File: config.mk
export PLATFORM = asap7
export DESIGN_NAME = multi_cycle_controller
export DESIGN_NICKNAME = d
export VERILOG_FILES = /design/src/rtl/multi_cycle_controller.sv
export SDC_FILE = /design/constraint.sdc
export NUM_CORES = 1
export LEC_CHECK = 0
export ABC_AREA = 1
export ABC_CLOCK_PERIOD_IN_PS = 650
export BUFFER_PORTS_ARGS = -buffer_cell BUFx2_ASAP7_75t_R
export CELL_PAD_IN_SITES_DETAIL_PLACEMENT = 1
export CELL_PAD_IN_SITES_GLOBAL_PLACEMENT = 1
export CORE_AREA = 1 1 13.2 13.4
export CORNER = BC
export CTS_BUF_LIST = BUFx16f_ASAP7_75t_R
export CTS_CLUSTER_SIZE = 14
export DETAILED_ROUTE_END_ITERATION = 6
export DIE_AREA = 0 0 14.2 14.4
export PLACE_DENSITY = 0.71
export SLEW_MARGIN = 30
export SYNTH_ARGS = -nofsm -noshare
export SYNTH_HDL_FRONTEND = slang
export SYNTH_SLANG_ARGS = --single-unit
File: constraint.sdc
# times in ps, capacitances in fF
create_clock -name clk -period 650 [get_ports clk]
set_input_delay 0 -clock clk [delete_from_list [all_inputs] [get_ports clk]]
set_output_delay 0 -clock clk [all_outputs]
set_load 3 [all_outputs]
File: src/rtl/multi_cycle_controller.sv
// multi_cycle_controller
//   Main sequencing FSM of the multi-cycle MIPS core. It enables the opcode
//   decoders during DECODE and samples their one-hot class flags. It steps the
//   datapath through fetch / decode / execute / memory / write-back, and
//   counts retired instructions. An illegal or ambiguous opcode locks the
//   FSM in TRAP until reset.
//
// Ports
//   clk, rst            rising-edge clock, synchronous active-high reset
//   mem_ready           memory handshake, access completes when high
//   cond_true           branch comparison result (used in BRANCH only)
//   addi..jal, r_type   class flags from the I-type / R-type decoders
//   i_active            decoder enable (DECODE)
//   ir_write, pc_write  IR / PC load enables
//   pc_src              00 PC+4, 01 branch target, 10 jump target
//   mem_read/mem_write  memory strobes; mem_byte selects byte access
//   alu_src_b           00 rt, 01 sign-extended immediate
//   reg_write, reg_dst  register write enable; 00 rt, 01 rd, 10 $31
//   wb_sel              00 ALU, 01 memory, 10 PC+4
//   illegal             high in TRAP
//   retired             completed instruction count
//
// state   | meaning
// --------+---------------------------------------------
// FETCH   | read instruction, load IR and PC+4 on ready
// DECODE  | enable decoders, latch instruction class
// ADDR    | compute load/store address
// MEM_RD  | load data read, wait for ready
// MEM_WR  | store data write, wait for ready
// WB_MEM  | write loaded data to rt
// EXEC_I  | ALU op with immediate operand
// EXEC_R  | ALU op with register operand
// WB_ALU  | write ALU result to rt or rd
// BRANCH  | conditional PC load with branch target
// JUMP    | PC load with jump target, jal links $31
// TRAP    | illegal opcode, absorbing until reset

module multi_cycle_controller (
  input  logic        clk,
  input  logic        rst,
  input  logic        mem_ready,
  input  logic        cond_true,
  input  logic        addi,
  input  logic        addiu,
  input  logic        andi,
  input  logic        xori,
  input  logic        ori,
  input  logic        slti,
  input  logic        lui,
  input  logic        beq,
  input  logic        bne,
  input  logic        blez,
  input  logic        bgtz,
  input  logic        bgez,
  input  logic        lw,
  input  logic        lb,
  input  logic        sw,
  input  logic        sb,
  input  logic        r_type,
  input  logic        j,
  input  logic        jal,
  output logic        i_active,
  output logic        ir_write,
  output logic        pc_write,
  output logic [1:0]  pc_src,
  output logic        mem_read,
  output logic        mem_write,
  output logic        mem_byte,
  output logic [1:0]  alu_src_b,
  output logic        reg_write,
  output logic [1:0]  reg_dst,
  output logic [1:0]  wb_sel,
  output logic        illegal,
  output logic [31:0] retired
);

  typedef enum logic [3:0] {
    FETCH, DECODE, ADDR, MEM_RD, MEM_WR, WB_MEM,
    EXEC_I, EXEC_R, WB_ALU, BRANCH, JUMP, TRAP
  } state_t;

  state_t      state, state_nxt;
  logic        cls_load, cls_byte, cls_link, cls_rd;
  logic [31:0] retired_q;
  logic        retire;
  logic [18:0] flags;
  logic        is_mem, is_alu_i, is_branch, is_jump;

  assign flags = {addi, addiu, andi, xori, ori, slti, lui,
                  beq, bne, blez, bgtz, bgez,
                  lw, lb, sw, sb, r_type, j, jal};

  assign is_mem    = lw | lb | sw | sb;
  assign is_alu_i  = addi | addiu | andi | xori | ori | slti | lui;
  assign is_branch = beq | bne | blez | bgtz | bgez;
  assign is_jump   = j | jal;

  always_ff @(posedge clk) begin
    if (rst) begin
      state     <= FETCH;
      cls_load  <= 1'b0;
      cls_byte  <= 1'b0;
      cls_link  <= 1'b0;
      cls_rd    <= 1'b0;
      retired_q <= 32'd0;
    end else begin
      state <= state_nxt;
      if (state == DECODE) begin
        cls_load <= lw | lb;
        cls_byte <= lb | sb;
        cls_link <= jal;
        cls_rd   <= r_type;
      end
      if (retire)
        retired_q <= retired_q + 32'd1;
    end
  end

  always_comb begin
    state_nxt = state;
    retire    = 1'b0;
    unique case (state)
      FETCH:  if (mem_ready) state_nxt = DECODE;
      DECODE: begin
        // exactly one class flag must be set; anything else is a trap
        if (!$onehot(flags))  state_nxt = TRAP;
        else if (is_mem)      state_nxt = ADDR;
        else if (is_alu_i)    state_nxt = EXEC_I;
        else if (r_type)      state_nxt = EXEC_R;
        else if (is_branch)   state_nxt = BRANCH;
        else if (is_jump)     state_nxt = JUMP;
        else                  state_nxt = TRAP;
      end
      ADDR:   state_nxt = cls_load ? MEM_RD : MEM_WR;
      MEM_RD: if (mem_ready) state_nxt = WB_MEM;
      MEM_WR: if (mem_ready) begin
        state_nxt = FETCH;
        retire    = 1'b1;
      end
      WB_MEM, WB_ALU, BRANCH, JUMP: begin
        state_nxt = FETCH;
        retire    = 1'b1;
      end
      EXEC_I, EXEC_R: state_nxt = WB_ALU;
      TRAP:   state_nxt = TRAP;
      default: state_nxt = TRAP;
    endcase
  end

  always_comb begin
    i_active  = 1'b0;
    ir_write  = 1'b0;
    pc_write  = 1'b0;
    pc_src    = 2'b00;
    mem_read  = 1'b0;
    mem_write = 1'b0;
    mem_byte  = 1'b0;
    alu_src_b = 2'b00;
    reg_write = 1'b0;
    reg_dst   = 2'b00;
    wb_sel    = 2'b00;
    illegal   = 1'b0;
    // reset blanks every output, even in the cycle before the state clears
    if (!rst) begin
      unique case (state)
        FETCH: begin
          mem_read = 1'b1;
          ir_write = mem_ready;
          pc_write = mem_ready;
        end
        DECODE: i_active = 1'b1;
        ADDR, EXEC_I: alu_src_b = 2'b01;
        MEM_RD: begin
          mem_read = 1'b1;
          mem_byte = cls_byte;
        end
        MEM_WR: begin
          mem_write = 1'b1;
          mem_byte  = cls_byte;
        end
        WB_MEM: begin
          reg_write = 1'b1;
          wb_sel    = 2'b01;
        end
        WB_ALU: begin
          reg_write = 1'b1;
          reg_dst   = cls_rd ? 2'b01 : 2'b00;
        end
        BRANCH: begin
          pc_src   = 2'b01;
          pc_write = cond_true;
        end
        JUMP: begin
          pc_write = 1'b1;
          pc_src   = 2'b10;
          if (cls_link) begin
            reg_write = 1'b1;
            reg_dst   = 2'b10;
            wb_sel    = 2'b10;
          end
        end
        TRAP: illegal = 1'b1;
        default: ;
      endcase
    end
  end

  assign retired = rst ? 32'd0 : retired_q;

endmodule

==> results.md, run 1 <==
- Status: finished clean
- Worst Path Buf+Inv: 2
- Hold Vio Cnt, Final: 0
- Root Driver: BUFx16f
- Share of flip-flops with an asynchronous set or reset: 0%
- M3 Wirelength: 469 um
- Clk slew on worst S/H paths: 9 ps
- Setup Skew: 3.153 ps
- Final worst path period share: 41.13%
- Synthesized area per cell: 0.1115 um^2
- Worst Path Max Fanout: 3
- WP data required: 671 ps
- Unrepaired setup endpoints after global routing: false
- Post-synth cell types: 36
- Largest cells by area after synthesis: DFFHQNx1 27%, NOR2x1 15%, NAND2x1 7.2%
- Total CTS buffers: 5
- Layout Nets: 492
- Gpl congestion: 0.5592
- Main synth FF type: DFFHQNx1
- Worst-skew pair later-pin latency: 33 ps
- Adder-Cell Fraction of Synth Area: 3.254%
- Starting DRT DRC Count: 55
- Multi-input gate area: 28.21 um^2
- Syn-to-layout area delta: 20.09%
- Simple-Gate Fraction of Synth Area: 39.24%
- Core area: 147.6 um^2
- CTS tree: built
- Wl on M2: 385 um
- Core Util, Final: 35.72%
- Synth warn: 1
- Cell taking the most area after synthesis: DFFHQNx1
- Seq/Total Area, Yosys: 26.56%
- Detailed-route DRC error count: 0
- DR pass1 iterations: 3
- Worst path depth: 11
- Max-Slew Margin vs Limit: 49.41%
- Largest stage delay, worst path: 58 ps
- First-pass GRT wire length: 1581 um
- CTS sink cnt: 40
- Cell Pwr Density: 7086 nW/um^2
- Max clock buf depth: 2
- DP HPWL: 806.5 um
- Reg-to-Reg Start: state[0]
- Final setup fails: 0
- Die Y: 14.40 um
- Reg-to-Reg End: retired_q[21]
- Via Count: 3322
- Post-Route WL: 969 um
- Worst Reg-to-Reg Cells: 9
- XOR/XNOR share of the synthesized area: 1.461%
- Worst Hold End: cls_byte
- LEAKAGE: 0.03099 uW
- Storage cell area: 11.66 um^2
- Commonest non-fill, non-tap cell in the layout: NOR2x1
- HP Start: sb
- Delay-heaviest family, CP: adder cells
- Worst Hold Class: in2reg
- Antenna cells: 0
- Dpl cell area: 50.74 um^2
- Syn Nets: 424
- Setup crit end kind: flip-flop
- Worst-margin pin slew: 161.9 ps
- Slowest CP cell: FAx1
- Setup bufs post-CTS: 0
- Peak VDD IR: 2.105 mV
- Critical path arrival: 289 ps
- CP most frequent cell: FAx1
- H-Tree Depth: 2
- Global route overflow: 0
- Critical Path Start Type: input pin
- Slew Viols, Final: 0
- Minimum clock period: 267.3 ps
- Post-synth top area share: 26.56%
- Netlist Area Pre-Place: 43.92 um^2
- Final Instance Count excl. Fillers: 553
- Filler cell count: 969
- Peak Freq: 3.741 GHz
- DIE AREA: 204.5 um^2
- Crit-path cells: BUFx2, INVx1, FAx1, FAx1, FAx1, NOR2x1, NAND2x1, OR5x1, NAND3x1, AOI21x1, AOI21x1
- Most frequent cells in the layout: 77 x NOR2x1, 72 x BUFx2, 61 x INVx1, 40 x DFFHQNx1, 36 x NAND2x1
- Drt wl/cell: 1.752 um
- Ports: 71
- Largest family of logic cells by synthesized area: simple AND/OR/NAND/NOR gates
- Die width: 14.20 um
- Hold path cells: 4
- Final instance area: 52.74 um^2
- FP Rows: 45
- Largest net degree at the start of global routing: 37
- FF-to-FF setup slack: 392 ps
- Initial Utilization: 29.75%
- Max cap viols: 0
- Register bit total from synthesis: 40
- Post-placement cell count: 542
- Share of layout cells above drive strength 1: 29.59%
- Vias in the first global route: 3408
- Antenna-violating nets left: 0
- Total GRT Usage: 5.917%
- M4 wire length: 98 um
- Count of input and output buffers: 69
- Post-synthesis compound-gate area fraction: 20.29%
- Crit path kind: in2reg
- Synth Instances: 394
- Setup TNS: 0 ps
- Via density: 6.007
-- routing by layer --
layer	global-route usage (%)	vias to the layer above	part of all wire (%)
M4	2.928	29	10
M7	0	-	0
M6	0	0	0
M3	11.94	141	48
M5	1.121	2	1.7
M1	-	1369	-
M2	12.77	1781	40
-- worst reg2reg max path: cells and delay by family (launching register included) --
kind / cells / stage delay, ps
compound gates: 2 / 22
simple gates: 5 / 134
buf+inv: 2 / 49
flops: 1 / 51
-- registers in the layout, summed over array words and instances, names as in the netlist --
signal / cells
cls_link: 1
cls_byte: 1
state: 4
cls_load: 1
retired_q: 32
cls_rd: 1
-- power by group --
group / internal (uW) / switching [uW]
registers: 111 / 11.1
logic: 50.7 / 90.0
clock network: 71.4 / 39.4
total: 233 / 141
-- cells in the mapped netlist (2+ instances only) --
cell type  instances
BUFx3              3
NAND3x1            4
AND4x1             3
XOR2x2             3
NAND2x1           36
AND2x2            22
OA211x2            2
AOI211x1           2
FAx1               7
NOR3x1             4
AO21x1            21
BUFx2              9
OR4x1              4
OAI21x1           11
INVx2              7
OA21x2            12
NOR2x2             2
OR2x2              2
OR5x1              2
DFFHQNx1          40
AOI21x1           22
AOI221x1           3
NOR2x1            77
INVx1             61
AND3x1            24
-- area by class of cell --
type                       instances  area share (%)
inverter                          68           5.834
timing repair buffer              73           10.12
clock inverter                     3          0.3318
tap                               90           4.976
tie                                1         0.08294
sequential                        40           22.12
multi-input combinational        273           53.50
clock buffer                       5           3.041
-- what timing repair did --
action                                 4_1_cts  5_1_grt
endpoints found under the hold margin        7        0
hold buffers                                 3        0
resized for setup                            0        0
setup endpoints to repair                    0        0
-- kinds of logic after synthesis --
family,Yosys count
XOR/XNOR,4
adder cells (fa/ha/maj),7
AND/OR/NAND/NOR,184
flip-flops,40
AO/OA/AOI/OAI,78
buffers and inverters,80
other,1
-- stage by stage --
step	hold WS (ps)	power, uW	setup slack (ps)
floorplan	5.573	243.8	375.5
detailed placement	25.07	266.3	344.2
CTS	2.286	376.7	381.4
global placement	24.75	265.4	347.0
global route	2.300	386.4	372.9
finish	2.273	373.7	382.7
-- worst max path at each step --
stage	start	end	slack, ps
after floorplan	sb	state[0]	375
after global placement	lb	state[0]	347
after detailed placement	addiu	state[0]	344
final	lb	state[0]	383
after CTS	lb	state[0]	381
after global routing	addiu	state[0]	373
Note: power is estimated with default switching activity, not from simulation.
==> run 2, diff against run 1 <==
--- a/config.mk
+++ b/config.mk
@@ -6,7 +6,7 @@
 export NUM_CORES = 1
 export LEC_CHECK = 0
 export ABC_AREA = 1
-export ABC_CLOCK_PERIOD_IN_PS = 650
+export ABC_CLOCK_PERIOD_IN_PS = 230
 export BUFFER_PORTS_ARGS = -buffer_cell BUFx2_ASAP7_75t_R
 export CELL_PAD_IN_SITES_DETAIL_PLACEMENT = 1
 export CELL_PAD_IN_SITES_GLOBAL_PLACEMENT = 1
@@ -16,7 +16,7 @@
 export CTS_CLUSTER_SIZE = 14
 export DETAILED_ROUTE_END_ITERATION = 6
 export DIE_AREA = 0 0 14.2 14.4
-export PLACE_DENSITY = 0.71
+export PLACE_DENSITY = 0.73
 export SLEW_MARGIN = 30
 export SYNTH_ARGS = -nofsm -noshare
 export SYNTH_HDL_FRONTEND = slang
==> constraint.sdc (replaced) <==
# times in ps, capacitances in fF
create_clock -name clk -period 230 [get_ports clk]
set_input_delay 0 -clock clk [delete_from_list [all_inputs] [get_ports clk]]
set_output_delay 0 -clock clk [all_outputs]
set_load 3 [all_outputs]
==> run 2 against run 1 <==
Net effect: the run now ends with negative setup slack unresolved; sequential share of layout area down 1.6 points; cell count is 5.4% higher; critical path depth rose by 3; largest cell class unchanged.
==> results.md, run 2 (synthesis gave the netlist of run 1 again) <==
- Status: complete, but fails checks
- Failing checks: negative setup slack
- Worst Path Max Fanout: 3
- Pre-CTS setup slack: -65.14 ps
- Minimum clock period: 246.8 ps
- Cell Pwr Density: 19920 nW/um^2
- Post-Route WL: 1036 um
- Crit-path cells: BUFx12f, INVx4, FAx1, INVx1, FAx1, INVx1, FAx1, BUFx3, NOR2x2, NAND2x2, OR5x1, NAND3x1, AOI21x1, AOI21x1
- H-Tree Depth: 2
- Via Count: 3423
- DIE AREA: 204.5 um^2
- Hold Vio Cnt, Final: 0
- Critical Path Start Type: input pin
- Root Driver: BUFx16f
- Dpl cell area: 53.80 um^2
- DR pass1 iterations: 3
- CTS sink cnt: 40
- Top Registers: retired_q: 32 flops, state: 4 flops
- Core area: 147.6 um^2
- Wl on M2: 401 um
- WP data required: 250 ps
- Largest net degree at the start of global routing: 52
- CP most frequent cell: FAx1
- Final instance area: 56.88 um^2
- Layout Nets: 523
- Drt wl/cell: 1.777 um
- Critical path arrival: 267 ps
- Peak Freq: 4.052 GHz
- M4 wire length: 89 um
- M3 Wirelength: 523 um
- Max clock buf depth: 2
- Setup Skew: 2.238 ps
- Share of layout cells above drive strength 1: 35.29%
- Delay-heaviest family, CP: adder cells
- DP HPWL: 839.9 um
- Max cap viols: 0
- Via density: 5.871
- CTS tree: built
- Largest register FFs: 32
- Slew Viols, Final: 0
- LEAKAGE: 0.03572 uW
- Gpl congestion: 0.5679
- Final setup fails: 4
- Hold_ws: 2.513 ps
- Setup crit end kind: flip-flop
- Worst-skew pair later-pin latency: 32 ps
- Detailed-route DRC error count: 0
- Crit path kind: in2reg
- Antenna-violating nets left: 0
- Ports: 71
- Worst Hold Class: in2reg
- Total GRT Usage: 6.162%
- Max-Slew Margin vs Limit: 69.72%
- Antenna cells: 0
- Commonest non-fill, non-tap cell in the layout: NOR2x1
- Final worst path period share: 107.3%
- Slowest CP cell: FAx1
- Worst Path Buf+Inv: 5
- Peak VDD IR: 4.656 mV
- Largest stage delay, worst path: 39 ps
- Clk slew on worst S/H paths: 8 ps
- Initial Utilization: 29.75%
- Syn-to-layout area delta: 29.52%
- Total power: 1133 uW
- Final worst slack: -16.79 ps
- Worst-margin pin slew: 96.91 ps
- Count of input and output buffers: 69
- First-pass GRT wire length: 1641 um
- Hold_buf cts: 0
- Unrepaired setup endpoints after global routing: true
- Die width: 14.20 um
- FP Rows: 45
- Most frequent cells in the layout: 76 x NOR2x1, 60 x BUFx2, 56 x INVx1, 40 x DFFHQNx1, 35 x NAND2x1
- Starting DRT DRC Count: 41
- Global route overflow: 0
- Total CTS buffers: 5
- Filler cell count: 963
- Vias in the first global route: 3500
- Die Y: 14.40 um
- Top reg by flops: retired_q
[run 2: cell count changes in the layout (fill, tap and decap cells not counted), moves of 2 or more]
cell	previous run	this run
BUFx3	1	34
BUFx4f	0	2
BUFx12f	0	3
INVx3	0	3
INVx2	10	8
BUFx2	72	60
INVx1	61	56
BUFx6f	0	5
[run 2: layout make-up]
type	instances	area (um^2)	area share, %
Multi-Input combinational cell	273	28.33	49.81
Sequential cell	40	11.66	20.51
Timing Repair Buffer	104	9.098	16.00
Inverter	68	3.412	5.998
Tap cell	90	2.624	4.614
Clock buffer	5	1.604	2.820
Clock inverter	2	0.1021	0.1794
Tie cell	1	0.04374	0.07690
[run 2: tightest hold or removal path, stage by stage]
cell and delay, ps:
BUFx2 14, BUFx3 15, OA21x2 16
[run 2: worst paths after layout]
path,endpoint,from,cells after the start,slack (ps)
worst min-delay path,cls_rd,r_type,3,3
worst max register to register,retired_q[4],state[0],9,12
worst min register to register,retired_q[31],retired_q[31],1,43
worst max-delay path,state[0],slti,14,-17
[run 2: metal layers]
metal / up-vias / track usage [%] / share of wire [%]
M7: - / 0 / 0
M6: 0 / 0 / 0
M5: 0 / 1.502 / 2.1
M4: 30 / 2.790 / 8.6
M3: 123 / 12.35 / 50
M2: 1840 / 13.33 / 39
M1: 1430 / - / -
[run 2: power breakdown]
part,internal (uW),leakage (uW),switching [uW],total (uW)
logic,207,0.0275,279,485
registers,315,0.00657,27.7,342
clock network,200,0.00168,105,305
[run 2: through the flow]
stage	setup TNS (ps)	utilization, %	std cells
6_report	-58.89	38.53	583
5_1_grt	-110.5	38.53	583
4_1_cts	-52.85	38.10	582
3_5_place_dp	-248.5	36.44	573
3_3_place_gp	-224.8	36.44	573
2_1_floorplan	-142.0	-	394
[run 2: timing repair]
action	CTS	global route
endpoints found under the hold margin	0	0
pin swaps	13	15
gates resized for setup	14	21
setup buffers	3	1
endpoints found under the setup margin	4	4
==> run 3, diff against run 2 <==
==> constraint.sdc (replaced) <==
# times in ps, capacitances in fF
create_clock -name clk -period 230 [get_ports clk]
set_input_delay 0 -clock clk [delete_from_list [all_inputs] [get_ports clk]]
set_output_delay 0 -clock clk [all_outputs]
set_load 10 [all_outputs]
==> run 3 against run 2 <==
Net effect: the flow still finishes with violations (negative setup slack); wire length fell by 1.7%; critical path depth fell by 3; critical endpoint unchanged; total power rose by 2.3%; combinational power rose by 4.9%; clock skew rose by 0.46 ps; utilization fell by 0.36 points.
==> results.md, run 3 (synthesis gave the netlist of run 1 again) <==
- Max-Slew Margin vs Limit: 65.88%
- Gpl congestion: 0.5622
- Hold_buf cts: 0
- Largest net degree at the start of global routing: 52
- Most frequent cells in the layout: 77 x NOR2x1, 61 x BUFx2, 56 x INVx1, 40 x DFFHQNx1, 36 x NAND2x1
- Syn-to-layout area delta: 28.32%
- DR pass1 iterations: 2
- Clock share of power: 26.6%
- Root Driver: BUFx16f
- Share of layout cells above drive strength 1: 34.76%
- Detailed-route DRC error count: 0
- Die width: 14.20 um
- Drt wl/cell: 1.749 um
- Setup crit end kind: flip-flop
- Vias in the first global route: 3613
- Worst-margin pin slew: 109.2 ps
- First-pass GRT wire length: 1642 um
- Total CTS buffers: 5
- CTS tree: built
- Peak Freq: 4.121 GHz
- Cell Pwr Density: 20570 nW/um^2
- Via Count: 3412
- Hold Vio Cnt, Final: 0
- Max cap viols: 0
- Final setup fails: 4
- DIE AREA: 204.5 um^2
- Commonest non-fill, non-tap cell in the layout: NOR2x1
- Via density: 5.863
- Sequential share of power: 29.5%
- LEAKAGE: 0.03505 uW
- Layout Nets: 522
- Pre-CTS setup slack: -61.55 ps
- DP HPWL: 850 um
- Peak VDD IR: 4.517 mV
- Worst Path Max Fanout: 3
- Critical Path Start Type: input pin
- Max clock buf depth: 2
- Status: complete, but fails checks
- Switching pwr: 450.5 uW
- Top Registers: retired_q: 32 flops, state: 4 flops
- Setup Skew: 2.696 ps
- Final worst slack: -12.67 ps
- Ports: 71
- WP data required: 251 ps
- Final worst path period share: 105.5%
- Starting DRT DRC Count: 61
- Count of input and output buffers: 69
- Sw frac: 38.86%
- Largest register FFs: 32
- Antenna cells: 0
- Failing checks: negative setup slack
- FP Rows: 45
- Pint: 708.8 uW
- Total GRT Usage: 6.171%
- Post-Route WL: 1018 um
- Top reg by flops: retired_q
- Global route overflow: 0
- Setup TNS: -43.47 ps
- Initial Utilization: 29.75%
- Critical path arrival: 263 ps
- H-Tree Depth: 2
- Slew Viols, Final: 0
- Antenna-violating nets left: 0
- Crit path kind: in2reg
- Minimum clock period: 242.7 ps
- Logic gate share of total power: 43.9%
- Worst-skew pair later-pin latency: 33 ps
- Unrepaired setup endpoints after global routing: true
- Clk slew on worst S/H paths: 9 ps
- Core area: 147.6 um^2
- Core Util, Final: 38.17%
- Worst Hold Class: in2reg
- Die Y: 14.40 um
- Hold_ws: 0.9647 ps
- CTS sink cnt: 40
==> run 3: per-stage QoR <==
step                      cell area [um^2]  total power, uW  instances
after floorplan                      44.15            733.5        394
after global placement               53.71            849.3        572
after detailed placement             53.71            852.7        572
after CTS                            56.03             1164        580
after global routing                 56.35             1196        582
final                                56.35             1159        582
==> run 3: path summary, 6_finish.rpt <==
kind                       from       endpoint  slack [ps]  cells past startpoint
setup / recovery           xori       state[0]         -13                     11
setup reg to reg       state[0]   retired_q[4]          13                      9
hold reg to reg   retired_q[31]  retired_q[31]          44                      1
hold / removal           r_type         cls_rd           1                      3
==> run 3: power groups by stage <==
stage,registers [uW],logic (uW),clock network (uW)
global placement,348,501,0
floorplan,349,384,0
global route,343,532,320
finish,342,509,308
CTS,342,509,313
detailed placement,349,504,0
==> run 3: cell type report <==
class | instances | area (um^2)
flip-flops and latches | 40 | 11.66
multi-input cells | 273 | 28.21
well taps | 90 | 2.624
fillers | 945 | 91.27
inverters | 68 | 3.368
tie cells | 1 | 0.04374
repair buffers | 103 | 8.733
clock inverters | 2 | 0.1021
clock buffers | 5 | 1.604
==> run 3: worst max-delay path, stage by stage <==
cell and delay [ps]:
BUFx3 12, FAx1 49, FAx1 37, INVx1 16, FAx1 45, NOR2x1 16, NAND2x1 13, OR5x1 31
NAND3x1 17, AOI21x1 17, AOI21x1 10
==> run 3: timing repair <==
action | in CTS | in global routing
pin swaps | 12 | 13
resized for setup | 15 | 8
endpoints found under the hold margin | 0 | 0
endpoints found under the setup margin | 4 | 4
setup buffers | 1 | 2
==> run 3: layer usage <==
metal / routed length [um] / GRT usage (%) / up-vias / part of all wire [%]
M7: 0 / 0 / - / 0
M6: 0 / 0 / 0 / 0
M5: 23 / 1.502 / 0 / 2.3
M4: 94 / 2.592 / 33 / 9.2
M3: 508 / 12.93 / 135 / 50
M2: 392 / 12.85 / 1816 / 39
M1: - / - / 1428 / -
